### config.mk
export PLATFORM = ihp-sg13g2
export DESIGN_NAME = vga_sinc_gen
export DESIGN_NICKNAME = d
export VERILOG_FILES = /design/src/rtl/vga_timing_pkg.sv /design/src/rtl/cnt_mod.sv /design/src/rtl/vga_sinc_gen.sv
export SDC_FILE = /design/constraint.sdc
export NUM_CORES = 1
export LEC_CHECK = 0
export BUFFER_PORTS_ARGS = -buffer_cell sg13g2_buf_2
export CAP_MARGIN = 20
export CORE_MARGIN = 20
export CORE_UTILIZATION = 40
export CTS_CLUSTER_DIAMETER = 100
export DETAILED_ROUTE_END_ITERATION = 7
export GPL_ROUTABILITY_DRIVEN = 0
export HOLD_SLACK_MARGIN = 0.12
export PLACE_DENSITY = 0.58
export SLEW_MARGIN = 30
export SYNTH_ARGS = -nofsm -noshare
export SYNTH_HDL_FRONTEND = slang
export SYNTH_HIERARCHICAL = 1
export SYNTH_SLANG_ARGS = --single-unit
### constraint.sdc
create_clock -name clk -period 5.1 [get_ports clk]
set_clock_uncertainty 0.15 [all_clocks]
set_input_delay 1.53 -clock clk [delete_from_list [all_inputs] [get_ports clk]]
set_output_delay 1.53 -clock clk [all_outputs]
set_load 0.1 [all_outputs]
### src/rtl/vga_timing_pkg.sv
// rtl/vga_timing_pkg.sv - 640x480@60 timing defaults, coordinate width and window helpers
package vga_timing_pkg;

  localparam int COORD_W = 11;

  localparam int H_VIS_D  = 640;
  localparam int H_FP_D   = 16;
  localparam int H_SYNC_D = 96;
  localparam int H_BP_D   = 48;
  localparam int V_VIS_D  = 480;
  localparam int V_FP_D   = 10;
  localparam int V_SYNC_D = 2;
  localparam int V_BP_D   = 33;

  function automatic int total(input int vis, input int fp, input int sync, input int bp);
    return vis + fp + sync + bp;
  endfunction

  function automatic int sync_start(input int vis, input int fp);
    return vis + fp;
  endfunction

  function automatic int sync_end(input int vis, input int fp, input int sync);
    return vis + fp + sync - 1;
  endfunction

  function automatic logic in_win(input logic [COORD_W-1:0] c,
                                  input logic [COORD_W-1:0] lo,
                                  input logic [COORD_W-1:0] hi);
    return (c >= lo) && (c <= hi);
  endfunction

endpackage

### src/rtl/cnt_mod.sv
// rtl/cnt_mod.sv - modulo counter with enable, synchronous load and wrap strobe
module cnt_mod #(
  parameter int           W    = 11,
  parameter logic [W-1:0] LAST = '1,
  parameter logic [W-1:0] LOAD = '0
) (
  input  logic         clk,
  input  logic         rst,
  input  logic         en,
  output logic [W-1:0] nxt,
  output logic         wrap
);

  logic [W-1:0] cnt;

  // nxt is the value cnt takes on this edge; the top registers its outputs from it
  always_comb begin
    wrap = en && (cnt == LAST);
    nxt  = cnt;
    if (en) begin
      nxt = (cnt == LAST) ? '0 : cnt + W'(1);
    end
  end

  always_ff @(posedge clk) begin
    if (rst) begin
      cnt <= LOAD;
    end else begin
      cnt <= nxt;
    end
  end

endmodule

### src/rtl/vga_sinc_gen.sv
// rtl/vga_sinc_gen.sv - VGA sync, position and line/frame strobe generator
module vga_sinc_gen
  import vga_timing_pkg::*;
#(
  parameter int H_VIS    = H_VIS_D,
  parameter int H_FP     = H_FP_D,
  parameter int H_SYNC   = H_SYNC_D,
  parameter int H_BP     = H_BP_D,
  parameter int V_VIS    = V_VIS_D,
  parameter int V_FP     = V_FP_D,
  parameter int V_SYNC   = V_SYNC_D,
  parameter int V_BP     = V_BP_D,
  parameter bit SYNC_POL = 1'b0
) (
  input  logic               clk,
  input  logic               rst,
  input  logic               pix_en,
  output logic               h_sinc,
  output logic               v_sinc,
  output logic               video_on,
  output logic [COORD_W-1:0] pos_x,
  output logic [COORD_W-1:0] pos_y,
  output logic               line_start,
  output logic               frame_start
);

  localparam int H_TOTAL = total(H_VIS, H_FP, H_SYNC, H_BP);
  localparam int V_TOTAL = total(V_VIS, V_FP, V_SYNC, V_BP);

  localparam logic [COORD_W-1:0] H_LAST = COORD_W'(H_TOTAL - 1);
  localparam logic [COORD_W-1:0] V_LAST = COORD_W'(V_TOTAL - 1);
  localparam logic [COORD_W-1:0] H_VIS_C = COORD_W'(H_VIS);
  localparam logic [COORD_W-1:0] V_VIS_C = COORD_W'(V_VIS);
  localparam logic [COORD_W-1:0] H_SS = COORD_W'(sync_start(H_VIS, H_FP));
  localparam logic [COORD_W-1:0] H_SE = COORD_W'(sync_end(H_VIS, H_FP, H_SYNC));
  localparam logic [COORD_W-1:0] V_SS = COORD_W'(sync_start(V_VIS, V_FP));
  localparam logic [COORD_W-1:0] V_SE = COORD_W'(sync_end(V_VIS, V_FP, V_SYNC));

  logic [COORD_W-1:0] h_nxt;
  logic [COORD_W-1:0] v_nxt;
  logic               h_wrap;
  logic               v_wrap;

  // Counters park on the last position so the first pixel tick lands on (0,0)
  cnt_mod #(
    .W    (COORD_W),
    .LAST (H_LAST),
    .LOAD (H_LAST)
  ) u_h_cnt (
    .clk  (clk),
    .rst  (rst),
    .en   (pix_en),
    .nxt  (h_nxt),
    .wrap (h_wrap)
  );

  cnt_mod #(
    .W    (COORD_W),
    .LAST (V_LAST),
    .LOAD (V_LAST)
  ) u_v_cnt (
    .clk  (clk),
    .rst  (rst),
    .en   (h_wrap),
    .nxt  (v_nxt),
    .wrap (v_wrap)
  );

  always_ff @(posedge clk) begin
    if (rst) begin
      pos_x       <= '0;
      pos_y       <= '0;
      video_on    <= 1'b0;
      h_sinc      <= ~SYNC_POL;
      v_sinc      <= ~SYNC_POL;
      line_start  <= 1'b0;
      frame_start <= 1'b0;
    end else begin
      // wraps are gated by pix_en, so the strobes drop on the following clk
      line_start  <= h_wrap;
      frame_start <= v_wrap;
      if (pix_en) begin
        pos_x    <= h_nxt;
        pos_y    <= v_nxt;
        video_on <= (h_nxt < H_VIS_C) && (v_nxt < V_VIS_C);
        h_sinc   <= in_win(h_nxt, H_SS, H_SE) ? SYNC_POL : ~SYNC_POL;
        v_sinc   <= in_win(v_nxt, V_SS, V_SE) ? SYNC_POL : ~SYNC_POL;
      end
    end
  end

endmodule

==> summary.txt, run 1 <==
Synthesis
  – Ys flop type: dfrbpq_1
  – Synth Register Bits: 49
  – Area of the mapped netlist: about 4400 sq um
  – Cell variety after synth: 29
  – Register area share after synthesis: 0.546
  – YS warnings: 5
  – Synthesized instance count: approximately 260
  – Mean Syn Cell Area: 17.1 sq um

Clock tree
  – Post_cts resized: 0
  – Hold Buf Count CTS: 0
  – Setup bufs post-CTS: 0
  – CTS Buf Count: 9
  – H-Tree Depth: 3
  – TritonCTS clock tree: built
  – Root buffer cell: buf_4
  – Reg clk slew, reported paths: about 0.05 ns
  – Worst-skew pair later-pin latency: around 0.23 ns
  – Clock Tree Buf Depth: 2
  – Clock Sinks: 49

Floorplan
  – Chip width: 145 microns
  – Initial Utilization: 0.412
  – FP Rows: 27
  – I/O pin cnt: 30
  – Die height: 145 microns
  – Die Area: approximately 21000 sq um
  – Tap cells: 0
  – Core box area: 10700 sq um

Global routing
  – Gr usage total: 0.0493
  – First-pass GRT wire length: about 12000 microns
  – Number of global-route vias before repair: 1963
  – Initial antenna violation count: 0
  – Largest net degree at the start of global routing: 9
  – GR Overflow Total: 0

Drt
  – Number of remaining DRC errors: 0
  – Initial DRC count: between 100 and 150
  – Vias: approximately 1900
  – WL/cell: 20.7 microns
  – Drt first pass iters: 4
  – WL final: 7260 microns
  – Vias/cell: 5.28
  – DRT antenna net count: 0

STA
  – RSZ-0062 raised after global routing: false
  – Minimum clock period: around 3.1 ns
  – Max-fanout violation count: 0
  – Period utilization: 0.618
  – Slew HR: 0.880
  – Final hold slack: 0.153 ns
  – Tightest Pin Transition: 0.300 ns
  – Max-slew violations: 0
  – F_max: between 300 and 400 MHz
  – Final setup fails: 0
  – Setup_tns: 0 ns
  – Hold Fails Final Rpt: 0

Finish
  – Area Overhead vs Synth: 16.5%
  – Share of layout cells above drive strength 1: 0.125
  – Multi-input logic area: 1790 sq um
  – Register area: roughly 2400 sq um
  – Filler Cell Count: 653
  – Ant. Diodes: 0
  – Fin nets: 349
  – Finished Cell Area: 5130 sq um

Power and ir drop
  – Leakage power: 0.361 uW
  – P per Cell Area: 169 nW/um^2
  – VDD IR max: 1.19 mV
  – Total power: 866 uW

Worst setup path
  – CP Capture Type: flop
  – Startpoint Class: input pin
  – R2r setup slk: between 3 and 4 ns
  – CP Max Fanout: 7
  – CP required: 5.06 ns
  – Setup CP Type: input pin to flop
  – Crit path DAT: around 3.1 ns

Job
  – Number of max-cap violations: 0

Min path
  – Min-Delay Path Class: flop to flop

Place
  – DP Wirelength: 5660 microns
  – Port bufs: 29
  – DP Area: between 4000 and 5000 sq um

Outcome
  – Status: completed
-- final cells by class --
| cell class | instances | share of cell area |
|---|---|---|
| clock buffer | 9 | 0.0255 |
| clock inverter | 7 | 0.00743 |
| inverter | 8 | 0.00956 |
| multi-input combinational | 186 | 0.349 |
| sequential | 49 | 0.468 |
| tie | 49 | 0.0694 |
| timing repair buffer | 43 | 0.0712 |
-- per-layer routing --
metal	GRT usage	routed length [microns]
Metal5	0	0
Metal4	0	131
Metal3	0.0837	3570
Metal2	0.117	3570
-- cell usage after synthesis, types with 4 or more instances --
| master | number | share of area |
|---|---|---|
| nor4_1 | 4 | 0.0099 |
| nand4_1 | 7 | 0.017 |
| xnor2_1 | 14 | 0.046 |
| o21ai_1 | 8 | 0.017 |
| nor2_1 | 8 | 0.013 |
| nor2b_1 | 7 | 0.014 |
| nor3_1 | 7 | 0.014 |
| dfrbpq_1 | 49 | 0.55 |
| buf_2 | 6 | 0.012 |
| xor2_1 | 5 | 0.017 |
| nand2b_1 | 5 | 0.010 |
| nand3_1 | 9 | 0.019 |
| or2_1 | 7 | 0.014 |
| inv_1 | 7 | 0.0087 |
| nand2_1 | 55 | 0.091 |
| a21oi_1 | 24 | 0.050 |
| and2_1 | 11 | 0.023 |
-- final timing paths --
kind,start,end,depth (start not counted)
worst min register to register,video_on$_SDFFE_PP0P_,video_on$_SDFFE_PP0P_,2
worst min-delay path,video_on$_SDFFE_PP0P_,video_on$_SDFFE_PP0P_,2
worst max-delay path,pix_en,v_sinc$_SDFFE_PP1P_,10
worst max register to register,u_h_cnt/cnt[1]$_SDFF_PP1_,v_sinc$_SDFFE_PP1P_,9
-- registers in the layout, indices dropped and copies added, names as in the netlist --
name and cells:
u_h_cnt/cnt 11, pos_y 11, frame_start 1, u_v_cnt/cnt 11, pos_x 11, v_sinc 1, h_sinc 1, video_on 1
line_start 1
-- metrics by stage --
step	utilization	instances	setup WS, ns
global route	0.480	351	1.84
floorplan	-	303	2.09
global placement	0.464	335	1.81
detailed placement	0.464	335	1.73
finish	0.480	351	1.95
CTS	0.480	351	1.98
-- cell families after synthesis --
family	Yosys count	share of synthesized area
AO/OA/AOI/OAI	35	0.0738
XOR/XNOR	19	0.0627
buffers and inverters	19	0.0429
flip-flops	49	0.546
multiplexers	1	0.00413
other	3	0.00495
AND/OR/NAND/NOR	131	0.266
-- placed cells by master (no fill, tap or decap), types with 2 or more instances in the layout --
cell	count
nand2_1	55
dfrbpq_1	49
tiehi	49
buf_2	29
a21oi_1	24
inv_1	14
buf_1	14
xnor2_1	14
and2_1	11
nand3_1	9
buf_4	9
nor2_1	8
o21ai_1	8
nor3_1	7
nand4_1	7
nor2b_1	7
or2_1	7
nand2b_1	5
xor2_1	5
nor4_1	4
nor4_2	3
and3_1	3
and4_1	3
a22oi_1	2
-- where the power goes --
part	internal, uW	switching, uW
clock network	69.1	84.5
registers	548	15.4
logic	42.0	107
total	659	207
-- worst max-delay path: stages --
cell and delay, ns:
buf_2 0.11, nand3_1 0.21, nor2_1 0.09, and3_1 0.21, nand3_1 0.18, nor3_1 0.16, xnor2_1 0.16, nand4_1 0.24
nor4_2 0.14, a21oi_1 0.08
(Power assumes the default switching activity.)
==> inputs of run 2 (changes only) <==
==> constraint.sdc (replaced) <==
create_clock -name clk -period 3.05 [get_ports clk]
set_clock_uncertainty 0.15 [all_clocks]
set_input_delay 0.915 -clock clk [delete_from_list [all_inputs] [get_ports clk]]
set_output_delay 0.915 -clock clk [all_outputs]
set_load 0.1 [all_outputs]
==> run 2 against run 1 <==
Worst setup slack worse by 1.4 ns. Register-to-register slack worse by 2.0 ns. Core utilization is 0.14 points higher. Worst hold slack got worse by 0.0018 ns. Power rose by 67%. Combinational power rose by 67%. Count of clock-buffer cells in the layout is the same. Cell count up 0.57%. Die area unchanged. Wire length is 1.8% lower. Sequential power increased by 67%. Global-route usage hardly changed. Highest routed layer unchanged.
==> summary.txt, run 2 (same netlist as run 1, synthesis figures left out) <==
Drt
  – Vias/cell: approximately 5.2
  – Vias: 1839
  – Initial DRC count: 83
  – Metal3 wire length: about 3400 microns
  – Drt first pass iters: 4
  – Number of remaining DRC errors: 0
  – WL/cell: between 20 and 25 microns
  – WL final: 7140 microns
  – DRT antenna net count: 0
  – Metal2 WL: 3610 microns
  – Routed wl Metal4: between 70 and 80 microns

Worst setup path
  – Startpoint Class: input pin
  – CP Max Fanout: 7
  – R2r setup slk: just over 1 ns
  – CP required: 3.01 ns
  – Crit path DAT: 2.48 ns
  – Worst R2R Start: u_h_cnt/cnt[6]$_SDFF_PP0_
  – Crit path max-delay family: simple AND/OR/NAND/NOR gates
  – Slowest stage cell on the critical path: nand4_1
  – Critical path cell sequence: buf_2, nand3_1, nor2_1, and3_1, nand3_1, nor3_1, xnor2_1, nand4_1, nor4_2, a21oi_1
  – Largest stage delay, worst path: roughly 0.24 ns
  – CP bufs+invs: 1
  – CP Capture Type: flop
  – RR Endpoint: v_sinc$_SDFFE_PP1P_
  – Setup CP Type: input pin to flop
  – Most used cell, CP: nand3_1
  – Register-to-Register Path Depth: 9

Power and ir drop
  – P per Cell Area: 282 nW/um^2
  – Leakage power: 0.362 uW
  – VDD IR max: 2.35 mV

Finish
  – Share of layout cells above drive strength 1: 0.125
  – Post-route insts no fill: 353
  – Final design utilization: 0.481
  – Finished Cell Area: 5140 sq um
  – Commonest non-fill, non-tap cell in the layout: nand2_1
  – Area Overhead vs Synth: 16.9%
  – Ant. Diodes: 0
  – Fin nets: ~350
  – Most frequent cells in the layout: nand2_1 (55), dfrbpq_1 (49), tiehi (49)

Global routing
  – Metal4 global-route usage: 0
  – GRT Metal3 Usage: 0.0865
  – GR Overflow Total: 0
  – Number of global-route vias before repair: 1972
  – GRT busiest layer: Metal2
  – Largest net degree at the start of global routing: 9
  – Initial antenna violation count: 0
  – Metal2 Track Usage GR: 0.114
  – Gr usage total: 0.0495
  – First-pass GRT wire length: 11600 microns

Job
  – Number of max-cap violations: 0

Clock tree
  – Root buffer cell: buf_4
  – Worst-skew pair later-pin latency: 0.23 ns
  – Post_cts resized: 0
  – CTS Buf Count: 9
  – H-Tree Depth: 3
  – Hold Buf Count CTS: 0
  – Setup bufs post-CTS: 0
  – Clock Sinks: slightly below 50
  – Clock Tree Buf Depth: 2
  – Reg clk slew, reported paths: 0.05 ns
  – TritonCTS clock tree: built

Min path
  – Hold Startpoint: pos_y[10]$_SDFFE_PP0P_
  – Min-Delay Path Class: flop to flop
  – Hold path endpoint: pos_y[10]$_SDFFE_PP0P_
  – Min-Delay Path Depth: 2

Place
  – Port bufs: 29
  – DP Wirelength: 5630 microns
  – Placed cell count: 337
  – DP Area: 4970 sq um

STA
  – Tightest Pin Transition: between 0.2 and 0.3 ns
  – Final hold slack: about 0.15 ns
  – Setup_tns: 0 ns
  – Period utilization: 0.826
  – Max-fanout violation count: 0
  – Max-slew violations: 0
  – Minimum clock period: between 2 and 3 ns
  – RSZ-0062 raised after global routing: false
  – F_max: 397 MHz
  – Final setup fails: 0
  – Slew HR: 0.894
  – Hold Fails Final Rpt: 0

Floorplan
  – Tap cells: 0
  – Chip width: 145 microns
  – Initial Utilization: 0.412
  – Die Area: 21000 sq um
  – Die height: 145 microns
  – I/O pin cnt: 30
  – FP Rows: 27
  – Core box area: ~11000 sq um

Outcome
  – Status: completed
-- run 2: cell types whose count changed in the layout (fill, tap and decap cells not counted) --
cell	change
buf_1	+2
-- run 2: area by class of cell --
type,instances,area (sq um)
Sequential cell,49,2400
Clock buffer,9,131
Clock inverter,7,38.1
Inverter,8,49.0
Multi-Input combinational cell,186,1790
Tie cell,49,356
Fill cell,648,5540
Timing Repair Buffer,45,379
-- run 2: metal layers --
layer / vias to the layer above / part of all wire
Metal1: 1035 / -
Metal2: 784 / 0.51
Metal3: 20 / 0.48
Metal4: 0 / 0.011
Metal5: - / 0
-- run 2: worst min-delay path, cell delays in order, from the launching register on --
cell	delay, ns
dfrbpq_1	0.18
nand2_1	0.04
a21oi_1	0.05
-- run 2: where the power goes --
| part | total (uW) | switching [uW] | internal (uW) |
|---|---|---|---|
| Combinational | 249 | 178 | 70.5 |
| Sequential | 941 | 25.8 | 916 |
| Clock | 257 | 141 | 116 |
-- run 2: worst max-delay path by stage --
stage	from	end	slack, ns	depth (start not counted)
2_1_floorplan	pix_en	v_sinc$_SDFFE_PP1P_	0.65	10
3_3_place_gp	pix_en	v_sinc$_SDFFE_PP1P_	0.39	10
3_5_place_dp	pix_en	v_sinc$_SDFFE_PP1P_	0.32	10
4_1_cts	pix_en	v_sinc$_SDFFE_PP1P_	0.57	10
5_1_grt	pix_en	v_sinc$_SDFFE_PP1P_	0.41	10
6_report	pix_en	v_sinc$_SDFFE_PP1P_	0.53	10
-- run 2: through the flow --
stage | total power [uW] | worst slack, ns
global placement | 1200 | 0.387
detailed placement | 1200 | 0.322
floorplan | 1150 | 0.650
finish | 1450 | 0.530
global route | 1510 | 0.410
CTS | 1460 | 0.572
==> inputs of run 3 (changes only) <==
--- a/config.mk
+++ b/config.mk
@@ -5,6 +5,7 @@
 export SDC_FILE = /design/constraint.sdc
 export NUM_CORES = 1
 export LEC_CHECK = 0
+export ABC_AREA = 1
 export BUFFER_PORTS_ARGS = -buffer_cell sg13g2_buf_2
 export CAP_MARGIN = 20
 export CORE_MARGIN = 20
@@ -13,7 +14,7 @@
 export DETAILED_ROUTE_END_ITERATION = 7
 export GPL_ROUTABILITY_DRIVEN = 0
 export HOLD_SLACK_MARGIN = 0.12
-export PLACE_DENSITY = 0.58
+export PLACE_DENSITY = 0.61
 export SLEW_MARGIN = 30
 export SYNTH_ARGS = -nofsm -noshare
 export SYNTH_HDL_FRONTEND = slang
==> constraint.sdc (replaced) <==
create_clock -name clk -period 2.1 [get_ports clk]
set_clock_uncertainty 0.15 [all_clocks]
set_input_delay 0.63 -clock clk [delete_from_list [all_inputs] [get_ports clk]]
set_output_delay 0.63 -clock clk [all_outputs]
set_load 0.1 [all_outputs]
==> run 3 against run 2 <==
The flow now finishes with violations (setup timing). Power grew 51%. Worst hold slack gained 0.022 ns. First-iteration DRC count grew 27%. Worst setup slack lost 0.59 ns. Core utilization grew 7.0 points. Cell count grew 22%. Final area grew 9.3%. Clock power grew 46%. Sequential share of layout area shrank 4.0 points. Synthesized cell count grew 8.2%. Critical endpoint unchanged.
==> summary.txt, run 3 <==
Place
  – Placed cell count: 400
  – DP Area: 5250 sq um
  – Port bufs: 29
  – DP Wirelength: 5810 microns
  – Setup slack at placement: -0.353 ns

Synthesis
  – Cell variety after synth: 28
  – Area of the mapped netlist: between 4000 and 5000 sq um
  – Register area share after synthesis: 0.552
  – Synth Register Bits: between 40 and 50
  – Top-count cell post-synth: inv_1
  – Cell taking the most area after synthesis: dfrbpq_1
  – YS warnings: 5
  – Synthesized instance count: 278
  – Synth top area cells: dfrbpq_1 (55%), inv_1 (6.8%), nand2_1 (5.7%), a21oi_1 (5.6%), o21ai_1 (5.2%)
  – Mean Syn Cell Area: 15.6 sq um
  – Synth cell count leaders: inv_1 (54), dfrbpq_1 (49), nand2_1 (34)
  – Ys flop type: dfrbpq_1
  – Post-synth top area share: 0.552

Drt
  – Number of remaining DRC errors: 0
  – Drt first pass iters: 4
  – DRT antenna net count: 0
  – Metal3 wire length: 3420 microns
  – Routed wl Metal4: 69 microns
  – Metal2 WL: 3910 microns
  – Vias/cell: around 4.6
  – WL/cell: between 15 and 20 microns
  – Vias: 1976
  – Initial DRC count: 105
  – WL final: 7400 microns

Finish
  – Commonest non-fill, non-tap cell in the layout: buf_1
  – Share of layout cells above drive strength 1: 0.160
  – Ant. Diodes: 0
  – Most frequent cells in the layout: buf_1 (67), inv_1 (56), dfrbpq_1 (49), tiehi (49), buf_2 (31)
  – Finished Cell Area: approximately 5600 sq um
  – Fin nets: 430
  – Area Overhead vs Synth: 29.3%
  – Post-route insts no fill: 432

Floorplan
  – Chip width: approximately 140 microns
  – Die Area: roughly 21000 sq um
  – FP Rows: 26
  – I/O pin cnt: 30
  – Die height: between 100 and 150 microns
  – Tap cells: 0
  – Initial Utilization: 0.427
  – Core box area: roughly 10000 sq um

Worst setup path
  – Startpoint Class: input pin
  – Worst setup path end: v_sinc$_SDFFE_PP1P_
  – Worst R2R Start: u_h_cnt/cnt[0]$_SDFF_PP1_
  – Crit path DAT: 2.13 ns
  – RR Endpoint: v_sinc$_SDFFE_PP1P_
  – Setup CP Type: input pin to flop
  – Crit path launch: pix_en
  – CP Capture Type: flop
  – CP required: 2.07 ns
  – Register-to-Register Path Depth: 17
  – R2r setup slk: 0.15 ns
  – CP Max Fanout: 4

Clock tree
  – Reg clk slew, reported paths: approximately 0.05 ns
  – Worst-skew pair later-pin latency: 0.24 ns
  – CTS Buf Count: 9
  – Clock Tree Buf Depth: 2
  – Hold Buf Count CTS: 0
  – TritonCTS clock tree: built
  – Root buffer cell: buf_4
  – H-Tree Depth: 3
  – Clock Sinks: 49

STA
  – Max-fanout violation count: 0
  – Tightest Pin Transition: roughly 0.22 ns
  – Setup_tns: -0.129 ns
  – Minimum clock period: 2.16 ns
  – Worst setup margin: -0.0634 ns
  – Max-slew violations: 0
  – Final setup fails: 3
  – F_max: 462 MHz
  – Final hold slack: 0.173 ns
  – Slew HR: 0.912
  – RSZ-0062 raised after global routing: true
  – Hold Fails Final Rpt: 0
  – Period utilization: 1.03

Outcome
  – Failing checks: setup timing
  – Status: complete, but fails checks

Min path
  – Min-Delay Path Class: flop to flop

Power and ir drop
  – P per Cell Area: 390 nW/um^2
  – VDD IR max: 3.60 mV
  – Leakage power: 0.304 uW

Job
  – Number of max-cap violations: 0

Global routing
  – Gr usage total: 0.0507
  – Number of global-route vias before repair: 2089
  – GR Overflow Total: 0
  – Initial antenna violation count: 0
  – First-pass GRT wire length: between 10000 and 15000 microns
  – Largest net degree at the start of global routing: 9
-- run 3: cell types whose count changed in the layout (fill, tap and decap cells not counted), moves of 7 or more --
cell and delta:
inv_1 +42, nor2_1 +7, and2_1 -7, nand2_1 -25, xnor2_1 -7, or2_1 -7, o21ai_1 +17, buf_1 +51
-- run 3: cells by family (layout without fill, tap and decap cells) --
group | Yosys count | after routing | share of synthesized area
other | 3 | 49 | 0.00501
flip-flops | 49 | 49 | 0.552
AO/OA/AOI/OAI | 54 | 54 | 0.115
buffers and inverters | 63 | 171 | 0.0956
AND/OR/NAND/NOR | 100 | 100 | 0.202
XOR/XNOR | 9 | 9 | 0.0301
-- run 3: per-layer routing --
| metal | vias up | share of wire | GRT usage |
|---|---|---|---|
| Metal3 | 6 | 0.46 | 0.0801 |
| Metal4 | 0 | 0.0093 | 0 |
| Metal2 | 795 | 0.53 | 0.128 |
| Metal5 | - | 0 | 0 |
| Metal1 | 1175 | - | - |
-- run 3: worst min-delay path by stage --
stage | startpoint | to | slack (ns) | cells after the start
2_1_floorplan | u_v_cnt/cnt[7]$_SDFF_PP0_ | u_v_cnt/cnt[7]$_SDFF_PP0_ | 0.14 | 2
3_3_place_gp | video_on$_SDFFE_PP0P_ | video_on$_SDFFE_PP0P_ | 0.16 | 2
3_5_place_dp | video_on$_SDFFE_PP0P_ | video_on$_SDFFE_PP0P_ | 0.16 | 2
4_1_cts | pos_y[1]$_SDFFE_PP0P_ | pos_y[1]$_SDFFE_PP0P_ | 0.18 | 2
5_1_grt | pos_y[1]$_SDFFE_PP0P_ | pos_y[1]$_SDFFE_PP0P_ | 0.19 | 2
6_report | video_on$_SDFFE_PP0P_ | video_on$_SDFFE_PP0P_ | 0.17 | 2
-- run 3: per-stage QoR --
stage | utilization | total power, uW
CTS | 0.551 | 2210
finish | 0.551 | 2190
detailed placement | 0.515 | 1800
global route | 0.551 | 2300
floorplan | - | 1690
global placement | 0.515 | 1800
-- run 3: worst max-delay path, stage by stage --
cell      delay (ns)
buf_16          0.05
nand2_2         0.05
nor3_2          0.09
nand3_1         0.13
inv_2           0.05
nand2_2         0.05
inv_2           0.05
nor2b_2         0.11
nand4_1         0.14
nor3_2          0.13
buf_2           0.12
xnor2_1         0.08
inv_1           0.05
inv_2           0.04
nor2_2          0.05
nand3b_1        0.14
o21ai_1         0.13
nand2_1         0.06
-- run 3: power by group --
part	switching, uW	total, uW	internal, uW
logic	310	451	140
clock network	206	374	168
registers	31.1	1370	1330
-- run 3: layout make-up --
cell class	instances	area [sq um]
clock buffer	9	131
clock inverter	7	38.1
fill	619	4570
inverter	56	328
multi-input combinational	163	1550
sequential	49	2400
tie	49	356
timing repair buffer	99	813
-- run 3: what timing repair did --
item / CTS / global route
endpoints found under the setup margin: 2 / 10
gates resized for setup: 10 / 6
hold endpoints to repair: 0 / 0
setup buffers: 21 / 2
pin swaps: 15 / 12
